--- src/rtl/stopwatch_ctrl.sv ---
// Front-panel sequencer for the 4-digit BCD stopwatch: turns button edges into
// start/stop, lap-freeze, clear and direction commands for the counting datapath.
module stopwatch_ctrl #(
    parameter int unsigned        HOLD_W   = 16,
    parameter logic [HOLD_W-1:0]  LAP_HOLD = '0
) (
    input  logic       clk,
    input  logic       rst,
    input  logic       btn_ss,
    input  logic       btn_lap,
    input  logic       btn_clr,
    input  logic       dir_sw,
    input  logic [3:0] d3,
    input  logic [3:0] d2,
    input  logic [3:0] d1,
    input  logic [3:0] d0,
    output logic       go,
    output logic       up,
    output logic       clr,
    output logic [3:0] disp3,
    output logic [3:0] disp2,
    output logic [3:0] disp1,
    output logic [3:0] disp0,
    output logic       running,
    output logic       lap_active,
    output logic       done
);

    typedef enum logic [2:0] {StIdle, StRun, StPause, StLap, StDone} state_e;

    state_e            state_q, state_d;
    logic              up_q, up_d;
    logic              clr_q, clr_d;
    logic [15:0]       lap_q, lap_d;
    logic [HOLD_W-1:0] hold_q, hold_d;
    logic              ss_prev_q, lap_prev_q, clr_prev_q;

    logic [15:0] live;
    logic        zero, cd_zero;
    logic        ss_ev, lap_ev, clr_ev;
    logic        ss_cmd, lap_cmd;
    logic        hold_expired;

    assign live    = {d3, d2, d1, d0};
    assign zero    = (live == 16'h0000);
    assign cd_zero = zero & ~up_q;

    assign ss_ev  = btn_ss  & ~ss_prev_q;
    assign lap_ev = btn_lap & ~lap_prev_q;
    assign clr_ev = btn_clr & ~clr_prev_q;

    // Same-cycle priority: clear beats start/stop beats lap.
    assign ss_cmd  = ss_ev & ~clr_ev;
    assign lap_cmd = lap_ev & ~clr_ev & ~ss_ev;

    assign hold_expired = (LAP_HOLD != '0) && (hold_q == HOLD_W'(1));

    always_ff @(posedge clk or posedge rst) begin
        if (rst) begin
            state_q    <= StIdle;
            up_q       <= 1'b1;
            clr_q      <= 1'b0;
            lap_q      <= '0;
            hold_q     <= '0;
            ss_prev_q  <= 1'b0;
            lap_prev_q <= 1'b0;
            clr_prev_q <= 1'b0;
        end else begin
            state_q    <= state_d;
            up_q       <= up_d;
            clr_q      <= clr_d;
            lap_q      <= lap_d;
            hold_q     <= hold_d;
            ss_prev_q  <= btn_ss;
            lap_prev_q <= btn_lap;
            clr_prev_q <= btn_clr;
        end
    end

    always_comb begin
        state_d = state_q;
        up_d    = up_q;
        clr_d   = 1'b0;
        lap_d   = lap_q;
        hold_d  = hold_q;

        // Direction may only change while the datapath is not counting.
        if (state_q == StIdle || state_q == StPause) begin
            up_d = dir_sw;
        end

        if (state_q == StLap && LAP_HOLD != '0 && hold_q != '0) begin
            hold_d = hold_q - HOLD_W'(1);
        end

        if (clr_ev) begin
            state_d = StIdle;
            clr_d   = 1'b1;
            lap_d   = '0;
        end else begin
            unique case (state_q)
                StIdle, StPause: begin
                    if (ss_cmd) state_d = cd_zero ? StDone : StRun;
                end
                StRun: begin
                    if (ss_cmd) begin
                        state_d = StPause;
                    end else if (cd_zero) begin
                        state_d = StDone;
                    end else if (lap_cmd) begin
                        state_d = StLap;
                        lap_d   = live;
                        hold_d  = LAP_HOLD;
                    end
                end
                StLap: begin
                    if (ss_cmd) begin
                        state_d = StPause;
                    end else if (cd_zero) begin
                        state_d = StDone;
                    end else if (lap_cmd || hold_expired) begin
                        state_d = StRun;
                    end
                end
                StDone: begin
                    state_d = StDone;
                end
                default: begin
                    state_d = StIdle;
                end
            endcase
        end
    end

    // go is combinational so a countdown stops in the very cycle 0000 appears.
    assign running    = (state_q == StRun) || (state_q == StLap);
    assign go         = running & ~cd_zero;
    assign lap_active = (state_q == StLap);
    assign done       = (state_q == StDone);
    assign up         = up_q;
    assign clr        = clr_q;

    assign {disp3, disp2, disp1, disp0} = lap_active ? lap_q : live;

endmodule

--- config.mk ---
export PLATFORM = asap7
export DESIGN_NAME = stopwatch_ctrl
export DESIGN_NICKNAME = d
export VERILOG_FILES = /design/src/rtl/stopwatch_ctrl.sv
export SDC_FILE = /design/constraint.sdc
export NUM_CORES = 1
export LEC_CHECK = 0
export BUFFER_PORTS_ARGS = -buffer_cell BUFx4_ASAP7_75t_R
export CELL_PAD_IN_SITES_DETAIL_PLACEMENT = 0
export CELL_PAD_IN_SITES_GLOBAL_PLACEMENT = 2
export CORE_ASPECT_RATIO = 0.6
export CORE_MARGIN = 1
export CORE_UTILIZATION = 33
export CORNER = BC
export DETAILED_ROUTE_END_ITERATION = 12
export MAX_ROUTING_LAYER = M5
export PLACE_DENSITY_LB_ADDON = 0.1
export SLEW_MARGIN = 15
export SYNTH_ARGS = -nofsm -noshare
export SYNTH_HDL_FRONTEND = slang
export SYNTH_SLANG_ARGS = --single-unit
--- constraint.sdc ---
# times in ps, capacitances in fF
create_clock -name clk -period 313 [get_ports clk]
set_clock_uncertainty 20 [all_clocks]
set_input_delay 93.9 -clock clk [delete_from_list [all_inputs] [get_ports clk]]
set_output_delay 93.9 -clock clk [all_outputs]
set_load 1 [all_outputs]
## Word-level counts from Yosys, hierarchy flattened

Index checks and enable logic that the tools add are counted.

- Register bits after elaboration: 24
- Bits of input ports: 22
- Output and inout bits: 22

- Equal/unequal tests: 9
- Multiplexer cells: 17
- Bitwise logic cells: 15
- Reductions and logical operators: 9

Operators with widths:

| operator | count |
|---|---|
| $mux 16 | 6 |
| $mux 3 | 9 |
| $logic_not 16->1 | 1 |
| $pmux 3 s4 | 1 |
| $and 1x1->1 | 8 |
| $not 1->1 | 7 |
| $eq 3x2->1 const B | 2 |
| $ne 5x1->1 const B | 1 |
| $ne 5x5->1 const B | 1 |
| $reduce_and 4->1 | 1 |
| $reduce_bool 2->1 | 2 |
| $eq 3x1->1 const B | 1 |
| $eq 3x3->1 const B | 1 |
| $logic_not 3->1 | 1 |
| $ne 3x3->1 const B | 1 |
| $reduce_and 3->1 | 1 |
| $logic_or 1x1->1 | 2 |
| $ne 2x1->1 const B | 1 |
| $ne 2x2->1 const B | 1 |
| $reduce_or 2->1 | 1 |
| $mux 1 | 1 |

## Longest topological paths before layout

- Depth after elaboration: 10
- Depth in mapped cells: 6
- Depth with buffers taken out: 5

## Least setup slack after synthesis

No wires, ideal clock.

- Path type: input to output
- Start: input port d3[3]
- End: output port go
- Arrival: 204.8 ps
- Data required time: 199.1 ps
- Slack: -5.7 ps
- Cell stages on the path: 4
- Path buffers: 0
- Cells stage by stage: OR4x1 > OR4x1 > OR4x2 > AND2x2

- Word-level cells in the longest chain between the ends: 4

Ends and longest elaborated chain:

| element | line | source |
|---|---|---|
| start, declared | 13 | `input logic [3:0] d3,` |
| $logic_not 16->1 | 45 | `assign zero = (live == 16'h0000);` |
| $and 1x1->1 | 46 | `assign cd_zero = zero & ~up_q;` |
| $not 1->1 | 137 | `assign go = running & ~cd_zero;` |
| $and 1x1->1 | 137 |  |
| end, declared | 17 | `output logic go,` |

No other way between the ends.

## Final worst setup path

- Start: input port d0[2]
- End: output port go

- Word-level cells in the longest chain between the ends: 4

Ends and longest elaborated chain:

| element | line | source |
|---|---|---|
| start, declared | 16 | `input logic [3:0] d0,` |
| $logic_not 16->1 | 45 |  |
| $and 1x1->1 | 46 |  |
| $not 1->1 | 137 |  |
| $and 1x1->1 | 137 |  |

No other way between the ends.

==> results <==
- The worst path in the final design needs a cycle of 329.8 ps, including I/O delays and setup.
- The number of DRC violations after detailed-routing iteration 0 is 22.
- The leakage power is around 15 nW.
- The number of rows in the core area is 22.
- The latest clock arrival within the worst-skew pair is 37 ps.
- Synthesis instantiated 25 different standard cells from the library.
- After routing the design area is 28.80 µm².
- The portion of total power attributed to sequential cells is 0.366.
- The clock input transition at the sequential cells of the worst setup and hold paths is between 20 and 30 ps.
- The total DRC errors in the routed layout is 0.
- Internal power comes to 0.0001920 W.
- Dividing the synthesized area by the synthesized cell count gives around 0.13 µm².
- The highest ir drop seen on vdd is 3.571 mV.
- The endpoint kind of the worst setup timing path is an output port.
- The depth of the worst hold-timing path is 2.
- The synthesized netlist occupies a cell area of ~21 µm².
- The path type of the worst setup path is in -> out.
- On the critical path, the stage with the largest delay is an instance of OR4x2.
- Compared with the post-synthesis result, the final layout area differs by 38.31%.
- The critical path launch point type is an input pin.
- The final number of setup-violating endpoints is 1.
- The number of antenna diodes in the final layout is 0.
- After the last flow step, the layout net total stands at about 260.
- The wire length per cell after detailed routing is ~1.7 µm.
- For this block, the routed nets add up to ~470 µm of wire.
- The y dimension of the die is 8.152 µm.
- The maximum number of pins on one net before global-route repair is 18.
- In this run the power spent charging and discharging nets is 0.00009594 W.
- The number of clock buffers added by TritonCTS is 3.
- The HPWL after detailed placement is approximately 350 µm.
- The number of register bits inferred by synthesis is 24.
- From left edge to right edge, the die measures 12.25 µm.
- The count of endpoints failing hold in the final timing report is 0.
- The number of routed nets with antenna violations is 0.
- The floorplan core area is roughly 61 µm².
- The final RePlAce weighted congestion is about 0.54.
- The final reports fail on negative setup slack.
- For this run the aggregate overflow at the end of global routing stands at 0.
- After clock tree synthesis, the flow added hold-fix buffers numbering 0.
- The proportion of total power due to net switching is 0.3332.
- The library cells used most frequently in the layout, excluding fill and tap cells, are BUFx4, NOR2x1, AO21x1, DFFASRHQNx1, TIEHIx1.
- The fraction of final layout cells sized beyond drive strength 1 is 0.3691.
- The cell area reported after detailed placement is about 28 µm².
- Data on the critical path is required at its endpoint by roughly 200 ps.
- The quantity of I/O buffers inserted on ports is 43.
- The via count of the first global-routing pass is around 1.6k.
- In this run the number of H-tree levels came out at 1.
- The min-delay analysis places its worst path in the category reg -> reg.
- For the pin with the worst max-slew slack, the measured transition is ~89 ps.
- The total die area is 99.89 µm².
- Leaving out fill and tap cells, the most frequent cell in the layout is BUFx4.
- Measured on the finished design, the core utilization comes to 0.4750.
- The final period utilization is 1.054.
- TritonCTS built the clock tree.
- On the worst path, the slowest cell contributes a delay of around 32 ps.
- Setup repair after global routing could not meet its margin everywhere.
- The synthesis warning total is 1.
- Synthesis produced a netlist whose cell count is 157.
- The max-slew headroom at the worst pin is 0.7204.
- After layout, the worst setup slack is -16.80 ps.
- Of the total power, combinational logic draws 0.415.
- The share of power burned in the clock network is 0.219.
- Traced cell by cell, the critical path runs through BUFx6f > OR4x1 > OR4x1 > OR4x2 > AND2x4 > BUFx6f.
- The maximum frequency from static timing analysis is ~3.0 GHz.
- The largest fanout on the critical path is 2.
- The root buffer selected by CTS is BUFx2.
- The finished layout holds roughly 280 standard cells, fillers aside.
- The total instance count after detailed placement is 270.
- The count of vias placed by the detailed router is between 1.5k and 2k.
- The sink count of the clock tree is 24.
- The number of top-level pins is 44.
- The depth of the worst register-to-register path is 6.
- The ratio of routed vias to standard cells is approximately 6.1.
- The flow ran to the end, but the final reports show violations.
- The endpoint arrival time on the critical path is about 220 ps.
- Max-cap violations in this run came to 0.
- The share of synthesized area occupied by flip-flops and latches is 0.4370.
- In this run the deepest clock path goes through 2 buffers.
- The design draws 0.0002880 W.
- The number of optimization iterations in the first detailed-route pass is 2.
- Power spread over the standard cell area amounts to between 10000 and 15000 nW/µm².
- The total global-route track usage is 0.07680.
- The final number of max-transition violations is 0.
- The first global-routing pass estimated ~760 µm of wire.
- The starting density of the core is 0.3434.
-- cells in the mapped netlist, drive strengths merged --
| master | instances | area (µm²) |
|---|---|---|
| AO21 | 34 | 3.120 |
| NOR2 | 32 | 2.799 |
| DFFASRHQN | 24 | 9.098 |
| AND3 | 20 | 1.750 |
| BUF | 9 | 0.7436 |
| INV | 9 | 0.3937 |
| AND2 | 5 | 0.4374 |
| NAND2 | 4 | 0.4082 |
| OR4 | 4 | 0.4228 |
| OA21 | 3 | 0.3062 |
| OR3 | 3 | 0.2624 |
| OR2 | 2 | 0.1750 |
| AND4 | 1 | 0.1021 |
| AND5 | 1 | 0.1166 |
| AO22 | 1 | 0.1312 |
| OA211 | 1 | 0.1166 |
| OAI21 | 1 | 0.1166 |
| OR5 | 1 | 0.1166 |
| TIEHI | 1 | 0.04374 |
| XNOR2 | 1 | 0.1604 |
-- power by group through the flow --
stage          clock network [W]  registers, W   logic, W
2_1_floorplan                  0      0.000108  0.0000696
3_3_place_gp                   0      0.000109   0.000111
3_5_place_dp                   0      0.000110   0.000111
4_1_cts                0.0000641      0.000107   0.000114
5_1_grt                0.0000665      0.000106   0.000125
6_report               0.0000630      0.000105   0.000119
-- final timing paths --
check                           startpoint         to  slack (ps)
worst max-delay path                 d0[2]         go         -17
worst max register to register  state_q[0]   lap_q[1]          86
worst min-delay path                    up         up          33
worst min register to register          up         up          33
min in group asynchronous              rst  ss_prev_q          56
max in group asynchronous              rst  lap_q[13]         158
-- cells by family (layout without fill, tap and decap cells) --
kind of cell    count (synthesis)  after routing  synth area share
compound gates                 40             40            0.1821
xor+xnor                        1              1          0.007703
buf+inv                        18             71           0.05462
flops                          24             24            0.4370
other cells                     1             24          0.002101
simple gates                   73             73            0.3165
-- worst max-delay path, delay by kind of cell --
family	cells	cell delay, ps
simple gates	4	101
buf+inv	2	20
-- state kept, by name, indices dropped and copies added (netlist names) --
| register | flops |
|---|---|
| clr_prev_q | 1 |
| clr | 1 |
| lap_prev_q | 1 |
| lap_q | 16 |
| state_q | 3 |
| up | 1 |
| ss_prev_q | 1 |
-- what timing repair did --
action / in CTS / in global routing
cloned: 0 / 0
resized for setup: 9 / 6
endpoints found under the setup margin: 17 / 17
setup buffers: 1 / 2
pin swaps: 4 / 2
-- per-stage QoR --
stage	setup TNS (ps)	hold WS (ps)	setup WS, ps
after CTS	-19.73	33.58	-19.73
after detailed placement	-32.70	32.23	-32.70
after floorplan	-4.941	32.48	-4.941
final	-16.80	33.48	-16.80
after global routing	-20.77	35.30	-20.77
after global placement	-32.01	32.53	-32.01
-- layout make-up --
class                   instances  area [µm²]
inverters                       9      0.3937
clock buffers                   4      0.3937
multi-input cells             114       10.60
tie cells                      24       1.050
well taps                      44       1.283
flip-flops and latches         24       9.098
fillers                       340       31.83
repair buffers                 58       5.978
-- metal layers --
metal / routed length, µm / share of wire / global-route usage / vias to the layer above
M7: 0 / 0 / - / -
M6: 0 / 0 / - / 0
M5: 20 / 0.043 / 0.01484 / 0
M4: 38 / 0.082 / 0.02516 / 24
M3: 193 / 0.41 / 0.1003 / 91
M2: 213 / 0.46 / 0.1506 / 922
M1: - / - / - / 660
No activity file was read; power rests on OpenSTA's default activity.
